[src/rtl/mem_port_arbiter.sv]
// ---------------------------------------------------------------------------
// mem_port_arbiter
//
// Shares one single-port, byte-addressed, 32-bit little-endian memory between
// instruction fetch (IF) and load/store (LS). Each access runs through a small
// FSM:
//   IF read / LS load : IDLE -> RD -> RESP -> IDLE
//   LS word store     : IDLE -> WR -> RESP -> IDLE
//   LS byte/half store: IDLE -> RMW_RD -> RMW_MRG -> WR -> RESP -> IDLE
//   LS bad access     : IDLE -> RESP -> IDLE (ls_err, memory untouched)
//
// The memory samples mem_address on the clock edge and returns mem_data_out in
// the following cycle. mem_read_write=1 writes mem_data_in on the edge that
// ends the WR state.
//
// Optional feature: define ARB_STARVE_GUARD_EN to add an IF starvation guard.
// After MAX_STARVE consecutive LS grants taken while IF was waiting, IF wins
// the next IDLE cycle in which both request. Without the macro LS always wins.
//
// Ports
//   clock, reset_n        clock, asynchronous active-low reset
//   if_req/if_addr        fetch request (word read) and byte address
//   if_gnt                fetch accepted this cycle (combinational, IDLE only)
//   if_done/if_rdata      1-cycle completion pulse, fetched word (held)
//   ls_req/ls_we/ls_size  load/store request, 1=store, 00/01/10 byte/half/word
//   ls_unsigned           zero-extend loads when 1, sign-extend when 0
//   ls_addr/ls_wdata      byte address, right-aligned store data
//   ls_gnt                LS accepted this cycle (combinational, IDLE only)
//   ls_done/ls_rdata      1-cycle completion pulse, extended load data (held)
//   ls_err                with ls_done: misaligned / illegal size, no access
//   mem_address           aligned word address to memory
//   mem_read_write        1 = write on this edge (only in WR)
//   mem_data_in           write word to memory
//   mem_data_out          read word from memory
// ---------------------------------------------------------------------------
module mem_port_arbiter #(
  parameter logic [31:0] BASE_ADDR  = 32'h0100_0000,
  parameter int          MAX_STARVE = 4
) (
  input  logic        clock,
  input  logic        reset_n,
  // instruction fetch
  input  logic        if_req,
  input  logic [31:0] if_addr,
  output logic        if_gnt,
  output logic        if_done,
  output logic [31:0] if_rdata,
  // load / store
  input  logic        ls_req,
  input  logic        ls_we,
  input  logic [1:0]  ls_size,
  input  logic        ls_unsigned,
  input  logic [31:0] ls_addr,
  input  logic [31:0] ls_wdata,
  output logic        ls_gnt,
  output logic        ls_done,
  output logic [31:0] ls_rdata,
  output logic        ls_err,
  // memory
  output logic [31:0] mem_address,
  output logic        mem_read_write,
  output logic [31:0] mem_data_in,
  input  logic [31:0] mem_data_out
);

  localparam logic [1:0] SZ_BYTE = 2'b00;
  localparam logic [1:0] SZ_HALF = 2'b01;
  localparam logic [1:0] SZ_WORD = 2'b10;

  typedef enum logic [2:0] {
    IDLE,
    RD,
    RESP,
    WR,
    RMW_RD,
    RMW_MRG
  } state_t;

  state_t      state_reg;

  // Request captured at grant; the requester is free to drop req afterwards.
  logic        lat_is_if_reg;
  logic        lat_we_reg;
  logic [1:0]  lat_size_reg;
  logic        lat_unsigned_reg;
  logic [1:0]  lat_off_reg;
  logic [15:0] lat_wdata_reg;

  // Registered outputs
  logic        if_done_reg;
  logic        ls_done_reg;
  logic        ls_err_reg;
  logic [31:0] if_rdata_reg;
  logic [31:0] ls_rdata_reg;
  logic [31:0] mem_address_reg;
  logic        mem_read_write_reg;
  logic [31:0] mem_data_in_reg;

  // Combinational helpers
  logic        idle;
  logic        if_wins;
  logic        ls_bad;
  logic [3:0]  be_next;
  logic [31:0] lane_wdata_next;
  logic [31:0] merged_next;
  logic [7:0]  load_byte_next;
  logic [15:0] load_half_next;
  logic [31:0] load_ext_next;
  logic        ls_load_done;

  // Fetches are always whole words; the byte offset is deliberately ignored.
  logic        unused_if_addr_bits;
  assign unused_if_addr_bits = &{1'b0, if_addr[1:0]};

  // -------------------------------------------------------------------------
  // Arbitration
  // -------------------------------------------------------------------------
  assign idle   = (state_reg == IDLE);
  assign ls_gnt = idle && ls_req && !if_wins;
  assign if_gnt = idle && if_req && !ls_gnt;

`ifdef ARB_STARVE_GUARD_EN
  localparam int                  STARVE_W   = $clog2(MAX_STARVE + 1);
  localparam logic [STARVE_W-1:0] STARVE_LIM = STARVE_W'(MAX_STARVE);

  logic [STARVE_W-1:0] starve_cnt_reg;

  // Counts LS grants taken while IF was kept waiting; saturates at the limit
  // so the override stays armed until IF actually gets through.
  always_ff @(posedge clock or negedge reset_n) begin
    if (!reset_n) begin
      starve_cnt_reg <= '0;
    end else if (if_gnt) begin
      starve_cnt_reg <= '0;
    end else if (ls_gnt && if_req && (starve_cnt_reg != STARVE_LIM)) begin
      starve_cnt_reg <= starve_cnt_reg + 1'b1;
    end
  end

  assign if_wins = (starve_cnt_reg == STARVE_LIM) && if_req && ls_req;
`else
  assign if_wins = 1'b0;
`endif

  // Size 11 is never legal; half needs even address, word needs 4-aligned.
  assign ls_bad = (ls_size == 2'b11) ||
                  ((ls_size == SZ_HALF) && ls_addr[0]) ||
                  ((ls_size == SZ_WORD) && (ls_addr[1:0] != 2'b00));

  // -------------------------------------------------------------------------
  // Sub-word store merge: replicate store data onto every lane, then let the
  // byte enables pick which lanes come from the store and which from memory.
  // -------------------------------------------------------------------------
  always_comb begin
    be_next         = 4'b1111;
    lane_wdata_next = {2{lat_wdata_reg}};
    case (lat_size_reg)
      SZ_BYTE: begin
        be_next         = 4'b0001 << lat_off_reg;
        lane_wdata_next = {4{lat_wdata_reg[7:0]}};
      end
      SZ_HALF: begin
        be_next         = lat_off_reg[1] ? 4'b1100 : 4'b0011;
        lane_wdata_next = {2{lat_wdata_reg}};
      end
      default: begin
        be_next         = 4'b1111;
        lane_wdata_next = {2{lat_wdata_reg}};
      end
    endcase
  end

  generate
    for (genvar gi = 0; gi < 4; gi++) begin : g_merge_lane
      assign merged_next[8*gi +: 8] = be_next[gi] ? lane_wdata_next[8*gi +: 8]
                                                  : mem_data_out[8*gi +: 8];
    end
  endgenerate

  // -------------------------------------------------------------------------
  // Load extraction and extension
  // -------------------------------------------------------------------------
  always_comb begin
    load_byte_next = mem_data_out[7:0];
    case (lat_off_reg)
      2'd0:    load_byte_next = mem_data_out[7:0];
      2'd1:    load_byte_next = mem_data_out[15:8];
      2'd2:    load_byte_next = mem_data_out[23:16];
      default: load_byte_next = mem_data_out[31:24];
    endcase
  end

  assign load_half_next = lat_off_reg[1] ? mem_data_out[31:16] : mem_data_out[15:0];

  always_comb begin
    load_ext_next = mem_data_out;
    case (lat_size_reg)
      SZ_BYTE: load_ext_next = {{24{~lat_unsigned_reg & load_byte_next[7]}}, load_byte_next};
      SZ_HALF: load_ext_next = {{16{~lat_unsigned_reg & load_half_next[15]}}, load_half_next};
      default: load_ext_next = mem_data_out;
    endcase
  end

  // Read data is only present on mem_data_out during RESP, so it is forwarded
  // straight through in the done cycle and captured for holding afterwards.
  assign ls_load_done = ls_done_reg && !ls_err_reg && !lat_we_reg;

  assign if_rdata = if_done_reg  ? mem_data_out  : if_rdata_reg;
  assign ls_rdata = ls_load_done ? load_ext_next : ls_rdata_reg;

  // -------------------------------------------------------------------------
  // Sequencer
  // -------------------------------------------------------------------------
  always_ff @(posedge clock or negedge reset_n) begin
    if (!reset_n) begin
      state_reg          <= IDLE;
      lat_is_if_reg      <= 1'b0;
      lat_we_reg         <= 1'b0;
      lat_size_reg       <= 2'b00;
      lat_unsigned_reg   <= 1'b0;
      lat_off_reg        <= 2'b00;
      lat_wdata_reg      <= '0;
      if_done_reg        <= 1'b0;
      ls_done_reg        <= 1'b0;
      ls_err_reg         <= 1'b0;
      if_rdata_reg       <= '0;
      ls_rdata_reg       <= '0;
      mem_address_reg    <= BASE_ADDR;
      mem_read_write_reg <= 1'b0;
      mem_data_in_reg    <= '0;
    end else begin
      // Pulses default low; each state sets what it needs for the next cycle.
      if_done_reg        <= 1'b0;
      ls_done_reg        <= 1'b0;
      ls_err_reg         <= 1'b0;
      mem_read_write_reg <= 1'b0;

      if (if_done_reg) begin
        if_rdata_reg <= mem_data_out;
      end
      if (ls_load_done) begin
        ls_rdata_reg <= load_ext_next;
      end

      case (state_reg)
        IDLE: begin
          if (ls_gnt) begin
            lat_is_if_reg    <= 1'b0;
            lat_we_reg       <= ls_we;
            lat_size_reg     <= ls_size;
            lat_unsigned_reg <= ls_unsigned;
            lat_off_reg      <= ls_addr[1:0];
            lat_wdata_reg    <= ls_wdata[15:0];
            if (ls_bad) begin
              state_reg   <= RESP;
              ls_done_reg <= 1'b1;
              ls_err_reg  <= 1'b1;
            end else begin
              mem_address_reg <= {ls_addr[31:2], 2'b00};
              if (!ls_we) begin
                state_reg <= RD;
              end else if (ls_size == SZ_WORD) begin
                state_reg          <= WR;
                mem_data_in_reg    <= ls_wdata;
                mem_read_write_reg <= 1'b1;
              end else begin
                state_reg <= RMW_RD;
              end
            end
          end else if (if_gnt) begin
            lat_is_if_reg   <= 1'b1;
            lat_we_reg      <= 1'b0;
            lat_size_reg    <= SZ_WORD;
            lat_off_reg     <= 2'b00;
            mem_address_reg <= {if_addr[31:2], 2'b00};
            state_reg       <= RD;
          end
        end

        RD: begin
          state_reg <= RESP;
          if (lat_is_if_reg) begin
            if_done_reg <= 1'b1;
          end else begin
            ls_done_reg <= 1'b1;
          end
        end

        RMW_RD: begin
          state_reg <= RMW_MRG;
        end

        RMW_MRG: begin
          state_reg          <= WR;
          mem_data_in_reg    <= merged_next;
          mem_read_write_reg <= 1'b1;
        end

        WR: begin
          state_reg   <= RESP;
          ls_done_reg <= 1'b1;
        end

        RESP: begin
          state_reg <= IDLE;
        end

        default: begin
          state_reg <= IDLE;
        end
      endcase
    end
  end

  assign if_done        = if_done_reg;
  assign ls_done        = ls_done_reg;
  assign ls_err         = ls_err_reg;
  assign mem_address    = mem_address_reg;
  assign mem_read_write = mem_read_write_reg;
  assign mem_data_in    = mem_data_in_reg;

endmodule
[config.mk]
export PLATFORM = ihp-sg13g2
export DESIGN_NAME = mem_port_arbiter
export DESIGN_NICKNAME = d
export VERILOG_FILES = /design/src/rtl/mem_port_arbiter.sv
export SDC_FILE = /design/constraint.sdc
export NUM_CORES = 1
export LEC_CHECK = 0
export ABC_AREA = 1
export BUFFER_PORTS_ARGS = -buffer_cell sg13g2_buf_4
export CORE_UTILIZATION = 48
export CTS_CLUSTER_DIAMETER = 150
export DETAILED_ROUTE_END_ITERATION = 10
export HOLD_SLACK_MARGIN = 0.1
export PLACE_DENSITY_LB_ADDON = 0.1
export SETUP_SLACK_MARGIN = 0.1
export SKIP_CTS_REPAIR_TIMING = 1
export SYNTH_ARGS = -nofsm -noshare
export SYNTH_HDL_FRONTEND = slang
export SYNTH_SLANG_ARGS = --single-unit
[constraint.sdc]
create_clock -name clock -period 1.2 [get_ports clock]
set_input_delay 0.06 -clock clock [delete_from_list [all_inputs] [get_ports clock]]
set_output_delay 0.06 -clock clock [all_outputs]
set_load 0.005 [all_outputs]
[ihp-sg13g2_excerpts/config.mk]
# From ihp-sg13g2/config.mk (excerpt)
# A value set with ?= is a default, which the design's own settings replace.
export DONT_USE_CELLS += \
sg13g2_lgcp_1 \
sg13g2_sighold \
sg13g2_slgcp_1 \
sg13g2_dfrbp_2
export IO_PLACER_V ?= Metal2
export IO_PLACER_H ?= Metal3
export CORE_MARGIN ?= 17.5
export PLACE_DENSITY ?= 0.65
export MIN_ROUTING_LAYER    ?= Metal2
export MAX_ROUTING_LAYER    ?= Metal5
[ihp-sg13g2_excerpts/tech.lef]
# From ihp-sg13g2/lef/sg13g2_tech.lef (excerpt)
LAYER Metal1
  TYPE ROUTING ;
  DIRECTION HORIZONTAL ;
  PITCH 0.42 ;
  WIDTH 0.16 ;
END Metal1
LAYER Metal2
  TYPE ROUTING ;
  DIRECTION VERTICAL ;
  PITCH 0.48 ;
  WIDTH 0.20 ;
END Metal2
LAYER Metal3
  TYPE ROUTING ;
  DIRECTION HORIZONTAL ;
  PITCH 0.42 ;
  WIDTH 0.20 ;
END Metal3
LAYER Metal4
  TYPE ROUTING ;
  DIRECTION VERTICAL ;
  PITCH 0.48 ;
  WIDTH 0.20 ;
END Metal4
LAYER Metal5
  TYPE ROUTING ;
  DIRECTION HORIZONTAL ;
  PITCH 0.42 ;
  WIDTH 0.20 ;
END Metal5
# From ihp-sg13g2/lef/sg13g2_stdcell.lef (excerpt)
SITE CoreSite
  CLASS CORE ;
  SIZE 0.48 BY 3.78 ;
END CoreSite
[ihp-sg13g2_excerpts/setRC.tcl]
# From ihp-sg13g2/setRC.tcl (excerpt)
# kohm/um and pF/um, for estimates until the routed wires are extracted.
set_layer_rc -layer Metal2 -resistance 2.53519E-03 -capacitance 1.69121E-04
set_layer_rc -layer Metal3 -resistance 1.54329E-03 -capacitance 1.82832E-04
set_layer_rc -layer Metal4 -resistance 6.31424E-04 -capacitance 1.66454E-04
set_layer_rc -layer Metal5 -resistance 6.84051E-04 -capacitance 8.57431E-05
set_wire_rc -signal -resistance 2.07259E-03 -capacitance 1.73072E-04
set_wire_rc -clock -resistance 2.48603E-03 -capacitance 1.44812E-04
[ihp-sg13g2_excerpts/cells.lib]
/* Parts of the Liberty data used for synthesis and timing (excerpt, values as in the source).
   Cells: for some kinds of gate, the type with the most instances after synthesis of the first run.
   Some cells of the worst setup path after layout of the first run are included. Delay tables are
   given for some arcs of that path, cut to the rows and columns near its slews and loads. Further
   tables are examples, with their first few index points only. Everything else is left out. */
/* ihp-sg13g2/lib/sg13g2_stdcell_typ_1p20V_25C.lib */
library (sg13g2_stdcell_typ_1p20V_25C) {
  delay_model : table_lookup;
  capacitive_load_unit (1,pf);
  leakage_power_unit : "1pW";
  time_unit : "1ns";
  voltage_unit : "1V";
  nom_temperature : 25;
  nom_voltage : 1.2;
  operating_conditions (sg13g2_stdcell_typ_1p20V_25C) {
    process : 1;
    temperature : 25;
    voltage : 1.2;
  }
  lu_table_template (TIMING_DELAY_7x7ds1) {
    variable_1 : input_net_transition;
    variable_2 : total_output_net_capacitance;
  }
  power_lut_template (passive_POWER_7x1ds1) {
    variable_1 : input_transition_time;
  }
  cell (sg13g2_a21oi_2) {
    area : 14.5152;
    pin (Y) {
      direction : "output";
      function : "!((A1*A2)+B1)";
      timing () {
        related_pin : "A2";
        timing_sense : negative_unate;
        timing_type : combinational;
        cell_rise (TIMING_DELAY_7x7ds1) {
          index_1 ("0.0186, 0.0966, 0.174");
          index_2 ("0.001, 0.0468");
          values ( \
            "0.0509954, 0.185723", \
            "0.0785486, 0.218856", \
            "0.0945351, 0.246691" \
          );
        }
      }
    }
    pin (A1) {
      direction : "input";
      capacitance : 0.00581304;
    }
    pin (A2) {
      direction : "input";
      capacitance : 0.00608028;
    }
    pin (B1) {
      direction : "input";
      capacitance : 0.00564011;
    }
  }
  cell (sg13g2_buf_4) {
    area : 14.5152;
    pin (X) {
      direction : "output";
      function : "A";
      timing () {
        related_pin : "A";
        timing_sense : positive_unate;
        timing_type : combinational;
        cell_fall (TIMING_DELAY_7x7ds1) {
          index_1 ("0.0186, 0.0966");
          index_2 ("0.001, 0.0936");
          values ( \
            "0.0624446, 0.126646", \
            "0.0998451, 0.165055" \
          );
        }
      }
    }
    pin (A) {
      direction : "input";
      capacitance : 0.00370215;
    }
  }
  cell (sg13g2_dfrbpq_1) {
    area : 48.9888;
    cell_leakage_power : 510.516;
    pin (Q) {
      direction : "output";
      function : "IQ";
    }
    pin (CLK) {
      direction : "input";
      capacitance : 0.00276968;
      internal_power () {
        rise_power (passive_POWER_7x1ds1) {
          index_1 ("0.0186, 0.0966, 0.174");
          values ( \
            "0.0110468, 0.0106605, 0.0106869" \
          );
        }
      }
    }
    pin (D) {
      direction : "input";
      capacitance : 0.00141962;
    }
    pin (RESET_B) {
      direction : "input";
      capacitance : 0.00508666;
    }
    ff (IQ,IQN) {
      clear : "RESET_B'";
      clocked_on : "CLK";
      next_state : "D";
    }
  }
  cell (sg13g2_dfrbpq_2) {
    area : 50.8032;
    pin (Q) {
      direction : "output";
      function : "IQ";
      timing () {
        related_pin : "CLK";
        timing_sense : non_unate;
        timing_type : rising_edge;
        cell_fall (TIMING_DELAY_7x7ds1) {
          index_1 ("0.0186, 0.0966");
          index_2 ("0.001, 0.0468, 0.078");
          values ( \
            "0.166796, 0.229169, 0.264228", \
            "0.204373, 0.266674, 0.301771" \
          );
        }
      }
    }
    pin (CLK) {
      direction : "input";
      capacitance : 0.00277906;
    }
    pin (D) {
      direction : "input";
      capacitance : 0.00142328;
    }
    pin (RESET_B) {
      direction : "input";
      capacitance : 0.00513072;
    }
    ff (IQ,IQN) {
      clear : "RESET_B'";
      clocked_on : "CLK";
      next_state : "D";
    }
  }
  cell (sg13g2_inv_16) {
    area : 34.4736;
    pin (Y) {
      direction : "output";
      function : "!(A)";
      timing () {
        related_pin : "A";
        timing_sense : negative_unate;
        timing_type : combinational;
        cell_rise (TIMING_DELAY_7x7ds1) {
          index_1 ("0.0186, 0.0966");
          index_2 ("0.001, 0.3744, 0.624");
          values ( \
            "0.0190126, 0.0883984, 0.131994", \
            "0.0333817, 0.130561, 0.175759" \
          );
        }
      }
    }
    pin (A) {
      direction : "input";
      capacitance : 0.0435406;
    }
  }
  cell (sg13g2_nand2_1) {
    area : 7.2576;
    cell_leakage_power : 81.2456;
    pin (Y) {
      direction : "output";
      function : "!(A*B)";
    }
    pin (A) {
      direction : "input";
      capacitance : 0.00288593;
    }
    pin (B) {
      direction : "input";
      capacitance : 0.00297812;
    }
  }
  cell (sg13g2_nand2_2) {
    area : 10.8864;
    pin (Y) {
      direction : "output";
      function : "!(A*B)";
      timing () {
        related_pin : "A";
        timing_sense : negative_unate;
        timing_type : combinational;
        cell_fall (TIMING_DELAY_7x7ds1) {
          index_1 ("0.0186, 0.0966");
          index_2 ("0.001, 0.0468, 0.078");
          values ( \
            "0.027759, 0.128487, 0.194985", \
            "0.0486642, 0.169885, 0.237191" \
          );
        }
      }
    }
    pin (A) {
      direction : "input";
      capacitance : 0.00559162;
    }
    pin (B) {
      direction : "input";
      capacitance : 0.00571313;
    }
  }
  cell (sg13g2_nor2_1) {
    area : 7.2576;
    cell_leakage_power : 82.9235;
    pin (Y) {
      direction : "output";
      function : "!(A+B)";
    }
    pin (A) {
      direction : "input";
      capacitance : 0.00304068;
    }
    pin (B) {
      direction : "input";
      capacitance : 0.00291906;
    }
  }
  cell (sg13g2_nor2b_1) {
    area : 9.072;
    pin (Y) {
      direction : "output";
      function : "!(A+!B_N)";
      timing () {
        related_pin : "A";
        timing_sense : negative_unate;
        timing_type : combinational;
        cell_rise (TIMING_DELAY_7x7ds1) {
          index_1 ("0.0186, 0.0966");
          index_2 ("0.001, 0.0234");
          values ( \
            "0.035322, 0.168088", \
            "0.0582541, 0.20336" \
          );
        }
      }
    }
    pin (A) {
      direction : "input";
      capacitance : 0.00292348;
    }
    pin (B_N) {
      direction : "input";
      capacitance : 0.00226593;
    }
  }
  cell (sg13g2_nor3_1) {
    area : 9.072;
    pin (Y) {
      direction : "output";
      function : "!(A+B+C)";
      timing () {
        related_pin : "A";
        timing_sense : negative_unate;
        timing_type : combinational;
        cell_fall (TIMING_DELAY_7x7ds1) {
          index_1 ("0.0186, 0.0966");
          index_2 ("0.001, 0.0234");
          values ( \
            "0.0278029, 0.0786997", \
            "0.0590057, 0.125673" \
          );
        }
      }
    }
    pin (A) {
      direction : "input";
      capacitance : 0.00301098;
    }
    pin (B) {
      direction : "input";
      capacitance : 0.00302226;
    }
    pin (C) {
      direction : "input";
      capacitance : 0.00289876;
    }
  }
  cell (sg13g2_o21ai_1) {
    area : 9.072;
    cell_leakage_power : 126.64;
    pin (Y) {
      direction : "output";
      function : "!((A1+A2)*B1)";
    }
    pin (A1) {
      direction : "input";
      capacitance : 0.00337155;
    }
    pin (A2) {
      direction : "input";
      capacitance : 0.0033406;
    }
    pin (B1) {
      direction : "input";
      capacitance : 0.00320963;
    }
  }
}
Cells and area after synthesis of the first run, for the excerpt's cell types.
Instances and area: nor2_1 (count 205, area 1487.8 um^2); dfrbpq_1 (count 156, area 7642.3 um^2); nand2_1 (count 142, area 1030.6 um^2); o21ai_1 (count 132, area 1197.5 um^2); nor3_1 (count 25, area 226.8 um^2); nand2_2 (count 23, area 250.4 um^2); nor2b_1 (count 16, area 145.2 um^2); buf_4 (count 9, area 130.6 um^2); a21oi_2 (count 4, area 58.1 um^2); inv_16 (count 1, area 34.5 um^2); other types (20) (count 351, area 3086.3 um^2); total (count 1064, area 15289.9 um^2).

Cell delays on the worst setup path of the routed design of the first run. With extracted wires. A load is pins plus wire; the timer also models wire resistance, so a delay can differ from the table's value at that load.

Kind: register -> output. Launch clock arrival: 0.3634 ns.

Arcs: dfrbpq_2 (arc CLK->Q, transitions rise->fall, input wire delay 0.0000 ns, input transition 0.0237 ns, load 0.0503 pF, arc delay 0.2352 ns, output arrival 0.5985 ns); inv_16 (arc A->Y, transitions fall->rise, input wire delay 0.0007 ns, input transition 0.0861 ns, load 0.0069 pF, arc delay 0.0329 ns, output arrival 0.6321 ns); nand3_1 (arc B->Y, transitions rise->fall, input wire delay 0.0000 ns, input transition 0.0234 ns, load 0.0082 pF, arc delay 0.0985 ns, output arrival 0.7306 ns); buf_4 (arc A->X, transitions fall->fall, input wire delay 0.0001 ns, input transition 0.0929 ns, load 0.0266 pF, arc delay 0.1160 ns, output arrival 0.8467 ns); inv_8 (arc A->Y, transitions fall->rise, input wire delay 0.0003 ns, input transition 0.0359 ns, load 0.0157 pF, arc delay 0.0252 ns, output arrival 0.8722 ns); nand2_2 (arc A->Y, transitions rise->fall, input wire delay 0.0000 ns, input transition 0.0186 ns, load 0.0097 pF, arc delay 0.0468 ns, output arrival 0.9190 ns); a21oi_2 (arc A2->Y, transitions fall->rise, input wire delay 0.0001 ns, input transition 0.0414 ns, load 0.0393 pF, arc delay 0.1724 ns, output arrival 1.0915 ns); buf_8 (arc A->X, transitions rise->rise, input wire delay 0.0013 ns, input transition 0.1859 ns, load 0.0455 pF, arc delay 0.1388 ns, output arrival 1.2316 ns); nor3_1 (arc A->Y, transitions rise->fall, input wire delay 0.0014 ns, input transition 0.0417 ns, load 0.0047 pF, arc delay 0.0462 ns, output arrival 1.2792 ns); nor2b_1 (arc A->Y, transitions fall->rise, input wire delay 0.0000 ns, input transition 0.0392 ns, load 0.0126 pF, arc delay 0.1119 ns, output arrival 1.3912 ns); buf_4 (arc A->X, transitions rise->rise, input wire delay 0.0003 ns, input transition 0.1208 ns, load 0.0108 pF, arc delay 0.1300 ns, output arrival 1.5214 ns).

Data arrival time: 1.5216 ns. Data required time: 1.1400 ns. Path slack: -0.3816 ns.

==> impl_results.md, run 1 <==
* DRT Pass-1 Iters at 4
* Largest net degree at the start of global routing at 17
* Synth top area share at 0.500
* Via density at 5.77
* Worst Setup End Kind: output port
* Routed len/inst at 29.6 um
* Antenna Cells at 0
* Cell count after synthesis at 1,064
* Fin crit period at 1.58 ns
* Worst hold path startpoint: mem_data_out[6]
* RSZ-0062 raised after global routing: true
* Tot Pwr at 28.9 mW
* Final HPWL DP at 33.3 mm
* Failing checks: hold timing, fanout limit, setup timing
* Root Driver: buf_8
* Final worst path period share at 1.32
* Share of cells above drive strength 1 at 0.372
* Worst Reg-to-Reg Cells at 11
* CP max FO at 7
* Initial antenna violation count at 0
* Synth area leaders: dfrbpq_1, nor2_1, o21ai_1
* Critical path origin: lat_size_reg[1]
* Initial Util at 0.494
* Final Skew at 0.00772 ns
* Sequential area share after synthesis at 0.500
* CP required at 1.14 ns
* Grt ovf at 0
* Die area at 45,600 um2
* Status: finished, violations left
* Slew headroom at 0.901
* Layout area overhead at 69.8%
* Fmax at 632 MHz
* Maximum vdd drop at 20,100 uV
* Pleak at 629 nW
* Hold Path Cell Cnt at 2
* Ys Warns at 1
* Vias at 9,688
* WP data arrival at 1.52 ns
* Worst R2R End: mem_address[26]
* Final setup viols at 66
* Total I/O pin count at 270
* Initial detailed-routing violation count at 687
* CTS max path bufs at 3
* Clk sinks at 156
* Max-fanout violation count at 1
* Worst Slack Setup Final at -0.382 ns
* Post-route ant nets at 0
* Worst-Margin Slew at 0.249 ns
* Reg clk slew, reported paths at 0.03 ns
* Pwr dens at 1110 nW/um2
* Final Util at 0.839
* Setup CP Type: register to output port
* Cell area after synthesis at 15,300 um2
* FP Rows at 46
* Total CTS buffers at 49
* Max-slew violations at 0
* Hold path endpoint: if_rdata_reg[6]
* Htree depth at 5
* Clk Latency, worst-skew pair at 0.37 ns
* Crit start category: register
* Tap cells at 0
* Worst min path class: input pin to register
* CTS tree: built
* Final #Nets at 1,812
* Hold Slack at -0.0607 ns
* Die height at 213 um
* Core area at 31,000 um2
* Ys flop type: dfrbpq_1
* R2R Path Start: state_reg[0]
* Post-synth top area cell: dfrbpq_1
* GP Congestion at 0.613
* Final wirelength at 49.6 mm
* DRC Markers at 0
* Setup Total Neg Slack at -11.15 ns
* Yosys reg bits at 156
* Final hold violations at 1
* DIE WIDTH at 213 um
* Max-cap check violation count at 0
* Vias in the first global route at 8,486
* Reg2reg setup slack at -0.12 ns
* PortBufs at 265
* Post-synth cell types at 30
* Total track usage at 0.117
* Syn_area_per_cell at 14.4 um2
* First-pass GRT wire length at 59.7 mm
Yosys cell counts (all sizes together) (8+ instances only):
master and count:
nor2 212, nand2 165, dfrbpq 156, o21ai 132, inv 128, buf 66
a21oi 54, nand3 46, nor3 36, nand2b 27, nor2b 26, mux2 8
final cells by class:
cell class | count | area [um2]
tie | 2 | 14.5
sequential | 156 | 7650
clock inverter | 4 | 21.8
timing repair buffer | 626 | 9370
fill | 1072 | 5000
clock buffer | 50 | 1510
multi-input combinational | 713 | 6640
inverter | 128 | 755
per-layer routing:
layer   track usage  up-vias  wire, um
Metal1            -     4711         -
Metal2        0.274     4544     25400
Metal5            0        -        31
Metal3        0.198      431     20700
Metal4      0.00165        2      3450
critical path: stages (launching register included):
cell	delay [ns]
dfrbpq_2	0.24
inv_16	0.03
nand3_1	0.10
buf_4	0.12
inv_8	0.03
nand2_2	0.05
a21oi_2	0.17
buf_8	0.14
nor3_1	0.05
nor2b_1	0.11
buf_4	0.13
placed cells by master, fill, tap and decap left out, drive strengths merged:
cell         netlist  final
buf               66    544
nor2             212    212
nand2            165    165
dfrbpq           156    156
o21ai            132    132
dlygate4sd3        0    132
inv              128    132
a21oi             54     54
nand3             46     46
nor3              36     36
nand2b            27     27
nor2b             26     26
mux2               8      8
nand4              2      2
and2               2      2
tielo              1      2
and3               1      1
a21o               1      1
a22oi              1      1
cells by family after synthesis:
kind of cell | count (synthesis) | share of synthesized area
AOI/OAI and AO/OA | 188 | 0.113
buffers and inverters | 194 | 0.0997
DFF | 156 | 0.500
muxes | 8 | 0.00949
other | 1 | 0.000475
and+or+nand+nor | 517 | 0.277
worst max-delay path by stage:
stage               slack (ns)              end  depth (start not counted)
floorplan                 0.09  ls_rdata_reg[0]                         10
global placement         0.001     ls_rdata[20]                         10
detailed placement       -0.06     ls_rdata[31]                         10
CTS                      -0.46     ls_rdata[31]                         10
global route             -0.50     ls_rdata[16]                         10
finish                   -0.38     ls_rdata[16]                         10
report_power, final:
group          switching, mW  internal, mW
Combinational           5.32          6.65
Clock                   1.83          3.97
Sequential             0.875          10.3
stage by stage:
stage / area (um2) / instances / setup WS [ns] / hold WS, ns
2_1_floorplan: 15300 / 1065 / 0.0897 / 0.157
3_3_place_gp: 19800 / 1417 / 0.00144 / 0.245
3_5_place_dp: 19800 / 1418 / -0.0567 / 0.245
4_1_cts: 21400 / 1472 / -0.459 / -0.150
5_1_grt: 26000 / 1679 / -0.497 / -0.0719
6_report: 26000 / 1679 / -0.382 / -0.0607
(Power assumes the default switching activity.)
==> run 2, diff against run 1 <==
Settings changed: SKIP_CTS_REPAIR_TIMING 1 to unset, TNS_END_PERCENT set to 20.
==> impl_results.md, run 2 (synthesis gave the netlist of run 1 again) <==
* Reg clk slew, reported paths at 0.03 ns (about the same)
* Sw Ratio at 0.277 (-0.000718)
* First-pass GRT wire length at 69.5 mm (+16%)
* Final wirelength at 47.9 mm (-3.6%)
* Htree depth at 5 (unchanged)
* Clock power share at 0.206 (+0.005)
* Initial Util at 0.494 (unchanged)
* Final #Nets at 1,793 (-1.0%)
* Final setup viols at 58 (-12%)
* Fin crit period at 1.57 ns (-0.00892 ns)
* Final HPWL DP at 33.3 mm (about the same)
* Clk sinks at 156 (unchanged)
* Max-fanout violation count at 1 (unchanged)
* Clk Latency, worst-skew pair at 0.37 ns (about the same)
* P_int at 20.5 mW (-2.2%)
* Post-route cell area at 25,000 um2 (-3.6%)
* Max-cap check violation count at 0 (unchanged)
* Net Switching at 7.82 mW (-2.5%)
* Via density at 5.67 (-1.8%)
* # placed instances at 1,416 (-0.14%)
* Pleak at 653 nW (+3.8%)
* Status: finished, violations left
* Share of cells above drive strength 1 at 0.338 (-0.0333)
* Grt ovf at 0 (unchanged)
* Routed len/inst at 28.8 um (-2.5%)
* Worst hold path startpoint: mem_data_out[24]
* Final worst path period share at 1.31 (-0.00743)
* PortBufs at 265 (unchanged)
* CTS max path bufs at 3 (unchanged)
* Total I/O pin count at 270 (unchanged)
* Pre-CTS setup slack at -0.0441 ns (+0.0126 ns)
* Critical path origin: lat_off_reg[1]
* Pwr dens at 1130 nW/um2 (+1.4%)
* WP data arrival at 1.51 ns (about the same)
* Maximum vdd drop at 23,000 uV (+14%)
* Non-filler cells, final at 1,661 (-1.1%)
* Vias in the first global route at 9,587 (+13%)
* FP Rows at 46 (unchanged)
* Hold Slack at 0.164 ns (+0.225 ns)
* Root Driver: buf_8
* Most frequent cells in the layout: buf_4, nor2_1, dfrbpq_1, dlygate4sd3_1, o21ai_1
* Worst-Margin Slew at 0.249 ns (-0.0000875 ns)
* CP required at 1.14 ns (about the same)
* Commonest non-fill, non-tap cell in the layout: buf_4
* Post-route ant nets at 0 (unchanged)
* R2R Path Start: lat_off_reg[1]
* Total track usage at 0.136 (+0.0189)
* CTS tree: built
* Core area at 31,000 um2 (unchanged)
* Initial detailed-routing violation count at 679 (-1.2%)
* DIE WIDTH at 213 um (unchanged)
* Failing checks: fanout limit, setup timing
* Worst Slack Setup Final at -0.373 ns (+0.00892 ns)
* Worst Setup End Kind: output port
* Total CTS buffers at 49 (unchanged)
* Antenna Cells at 0 (unchanged)
* Die height at 213 um (unchanged)
* Initial antenna violation count at 0 (unchanged)
* RSZ-0062 raised after global routing: true
* Final hold violations at 0 (-1)
* Crit start category: register
* Placed cell areas at 19,800 um2 (-0.34%)
* DRT Pass-1 Iters at 5 (+1)
* CP max FO at 6 (-1)
* Die area at 45,600 um2 (unchanged)
* Combinational share of power at 0.401 (-0.013)
* Final Util at 0.808 (-0.0304)
* Fmax at 636 MHz (+0.57%)
* Max-slew violations at 0 (unchanged)
* Layout area overhead at 63.7%
* Sequential share of power at 0.393 (+0.007)
* Tap cells at 0 (unchanged)
* GP Congestion at 0.622 (+1.5%)
* Vias at 9,413 (-2.8%)
* Largest net degree at the start of global routing at 17 (unchanged)
* Final Skew at 0.00793 ns (+0.000204 ns)
* Worst min path class: input pin to register
* Setup CP Type: register to output port
* DRC Markers at 0 (unchanged)
* Slew headroom at 0.901 (about the same)
-- run 2: changes by cell type in the layout (fill, tap and decap cells not counted), sizes merged --
cell | before | now
dlygate4sd3 | 132 | 134
buf | 544 | 524
-- run 2: layout make-up --
cell class | count | area (um2)
Clock buffer | 51 | 1520
Clock inverter | 4 | 21.8
Fill cell | 1174 | 5930
Inverter | 128 | 753
Multi-Input combinational cell | 713 | 6480
Sequential cell | 156 | 7650
Tie cell | 2 | 14.5
Timing Repair Buffer | 607 | 8590
-- run 2: metrics by stage --
| step | setup TNS (ns) | total power, mW |
|---|---|---|
| after floorplan | 0 | 15.3 |
| after global placement | -0.0302 | 19.8 |
| after detailed placement | -0.188 | 20.0 |
| after CTS | -10.42 | 26.8 |
| after global routing | -18.14 | 29.5 |
| final | -12.57 | 28.3 |
-- run 2: repair_timing --
action | in CTS | in global routing
hold buffers | 134 | 0
setup buffers | 25 | 31
endpoints found under the hold margin | 151 | 0
pin swaps | 14 | 27
gates resized for setup | 93 | 121
endpoints found under the setup margin | 155 | 169
-- run 2: path summary, 6_finish.rpt --
path                       cells after the start  slack (ns)          endpoint
max                                           12       -0.37       ls_rdata[5]
min                                            6        0.16   ls_rdata_reg[8]
max reg2reg                                   16       -0.34  ls_rdata_reg[17]
min reg2reg                                    2        0.29  if_rdata_reg[21]
max in group asynchronous                      4        0.42  if_rdata_reg[17]
min in group asynchronous                      3        0.44   mem_data_in[23]
-- run 2: per-layer routing --
layer   vias up  GRT usage  routed length [um]
Metal1     4675          -                   -
Metal2     4439      0.337               24600
Metal3      297      0.214               21000
Metal4        2    0.00417                2280
Metal5        -          0                   3
-- run 2: worst max-delay path, cell delays in order (launching register included) --
cell	delay (ns)
dfrbpq_2	0.21
buf_2	0.09
nand3_1	0.09
buf_2	0.11
nand2_2	0.07
nand2_2	0.07
buf_4	0.09
buf_8	0.07
nand2_2	0.04
nand3_1	0.09
nand2_2	0.05
nand2_2	0.07
buf_8	0.08
-- run 2: power groups by stage --
stage               clock [mW]  sequential [mW]  combinational (mW)
floorplan                    0             10.9                4.41
global placement             0             11.1                8.75
detailed placement           0             11.1                8.92
CTS                       5.83             11.1                9.94
finish                    5.83             11.1                11.3
global route              6.09             11.2                12.2
==> run 3, diff against run 2 <==
Settings changed: SETUP_SLACK_MARGIN 0.1 to 0.3.
==> impl_results.md, run 3 (synthesis gave the netlist of run 1 again) <==
* CP required at 1.14 ns (about the same)
* Tot Pwr at 29.2 mW (+3.3%)
* CP max FO at 5 (-1)
* Worst Setup End Kind: output port
* Fmax at 619 MHz (-2.6%)
* Final Skew at 0.0117 ns (+0.00373 ns)
* Layout area overhead at 68.8%
* Max-cap check violation count at 0 (unchanged)
* DRC Markers at 0 (unchanged)
* Metal3 wire length at 21.1 mm (+0.58%)
* Initial antenna violation count at 0 (unchanged)
* First-pass GRT wire length at 72.2 mm (+3.9%)
* Pleak at 645 nW (-1.3%)
* Htree depth at 5 (unchanged)
* Wl on Metal2 at 26.0 mm (+5.9%)
* PortBufs at 265 (unchanged)
* GP Congestion at 0.611 (-1.9%)
* CTS max path bufs at 3 (unchanged)
* Status: finished, violations left
* Final Util at 0.834 (+0.0252)
* Root Driver: buf_8
* Via density at 5.81 (+2.5%)
* Total track usage at 0.141 (+0.00573)
* Final hold violations at 1 (+1)
* Hold_buf cts at 129 (-3.7%)
* Final #Nets at 1,796 (+0.17%)
* Crit start category: register
* Share of cells above drive strength 1 at 0.377 (+0.0385)
* Die area at 45,600 um2 (unchanged)
* Worst Slack Setup Final at -0.415 ns (-0.0424 ns)
* Routed len/inst at 30.0 um (+4.1%)
* Worst-Margin Slew at 0.248 ns (-0.000981 ns)
* Vias at 9,664 (+2.7%)
* DRT Pass-1 Iters at 5 (unchanged)
* Grt ovf at 0 (unchanged)
* DIE WIDTH at 213 um (unchanged)
* Total CTS buffers at 49 (unchanged)
* Tap cells at 0 (unchanged)
* Initial Util at 0.494 (unchanged)
* Final worst path period share at 1.35 (+0.0353)
* Slew headroom at 0.901 (about the same)
* Largest net degree at the start of global routing at 17 (unchanged)
* Fin crit period at 1.62 ns (+0.0424 ns)
* Metal4 WL at 2.72 mm (+19%)
* FP Rows at 46 (unchanged)
* Setup CP Type: register to output port
* Initial detailed-routing violation count at 658 (-3.1%)
* Pwr dens at 1130 nW/um2 (+0.13%)
* WP data arrival at 1.56 ns (+0.05 ns)
* Core area at 31,000 um2 (unchanged)
* Max-slew violations at 0 (unchanged)
* Clk sinks at 156 (unchanged)
* RSZ-0062 raised after global routing: true
* Commonest non-fill, non-tap cell in the layout: buf_4
* Hold Slack at -0.00241 ns (-0.167 ns)
* CTS tree: built
* Final HPWL DP at 33.0 mm (-1.1%)
* Vias in the first global route at 9,617 (+0.31%)
* Antenna Cells at 0 (unchanged)
* Worst min path class: input pin to register
* Failing checks: hold timing, fanout limit, setup timing
* Final wirelength at 49.9 mm (+4.3%)
* Total I/O pin count at 270 (unchanged)
* Reg clk slew, reported paths at 0.03 ns (about the same)
* Most frequent cells in the layout: buf_4, nor2_1, dfrbpq_1, o21ai_1, dlygate4sd3_1
* Max-fanout violation count at 1 (unchanged)
* Final setup viols at 83 (+43%)
* Clk Latency, worst-skew pair at 0.38 ns (about the same)
* Post-route ant nets at 0 (unchanged)
* Maximum vdd drop at 31,100 uV (+35%)
* Die height at 213 um (unchanged)
-- run 3: changes by cell type in the layout (fill, tap and decap cells not counted), moves of 4 or more --
| cell | before | now |
|---|---|---|
| buf_1 | 112 | 116 |
| dlygate4sd3_1 | 134 | 129 |
| buf_4 | 256 | 242 |
| nand2_2 | 45 | 60 |
| nor3_2 | 23 | 29 |
| nor2_1 | 185 | 153 |
| nor2_2 | 27 | 59 |
| buf_8 | 91 | 97 |
| buf_16 | 18 | 33 |
| nand2_1 | 120 | 105 |
| nor3_1 | 13 | 7 |
-- run 3: critical path: stages, from the launching register on --
cell and delay, ns:
dfrbpq_2 0.26, inv_16 0.04, nand3_1 0.05, buf_2 0.09
nand2_2 0.11, buf_2 0.11, buf_8 0.08, o21ai_1 0.16
nor3_2 0.07, nor2b_2 0.09, buf_4 0.12
-- run 3: final timing paths --
path / startpoint / cells past startpoint / endpoint / slack, ns
worst max register to register: lat_size_reg[1] / 12 / mem_data_in[5] / -0.17
worst min-delay path: mem_data_out[11] / 3 / if_rdata_reg[11] / -0.002
worst min register to register: if_rdata_reg[8] / 2 / if_rdata_reg[8] / 0.29
min in group asynchronous: reset_n / 3 / mem_data_in[28] / 0.43
max in group asynchronous: reset_n / 5 / mem_address[10] / 0.33
worst max-delay path: lat_size_reg[1] / 10 / ls_rdata[9] / -0.42
-- run 3: timing repair --
action                                  4_1_cts  5_1_grt
endpoints found under the setup margin      185      187
gates resized for setup                     216       88
endpoints found under the hold margin       160        4
pin swaps                                    55       51
setup buffers                                40       27
-- run 3: report_power, final --
group / switching (mW) / internal (mW) / total [mW]
combinational: 5.44 / 6.75 / 12.2
sequential: 0.869 / 10.3 / 11.2
clock: 1.85 / 3.98 / 5.83
total: 8.17 / 21.0 / 29.2
-- run 3: final cells by class --
class                           count  area, um2
Timing Repair Buffer              610       9130
Sequential cell                   156       7650
Multi-Input combinational cell    713       6720
Fill cell                        1050       5150
Clock buffer                       51       1520
Inverter                          128        757
Clock inverter                      4       21.8
Tie cell                            2       14.5
-- run 3: through the flow --
step | worst slack (ns) | hold WS, ns | std cells | instance area, um2 | TNS, ns
floorplan | 0.0897 | 0.157 | 1065 | 15300 | 0
global placement | -0.00564 | 0.249 | 1412 | 19800 | -0.00853
detailed placement | -0.0561 | 0.251 | 1413 | 19800 | -0.666
CTS | -0.361 | -0.0163 | 1637 | 25100 | -10.71
global route | -0.494 | -0.00626 | 1664 | 25800 | -20.43
finish | -0.415 | -0.00241 | 1664 | 25800 | -12.79
-- run 3: layer usage --
| layer | track usage | share of wire | vias up |
|---|---|---|---|
| Metal1 | - | - | 4679 |
| Metal2 | 0.363 | 0.52 | 4591 |
| Metal3 | 0.214 | 0.42 | 392 |
| Metal4 | 0.00330 | 0.055 | 2 |
| Metal5 | 0 | 0.00062 | - |
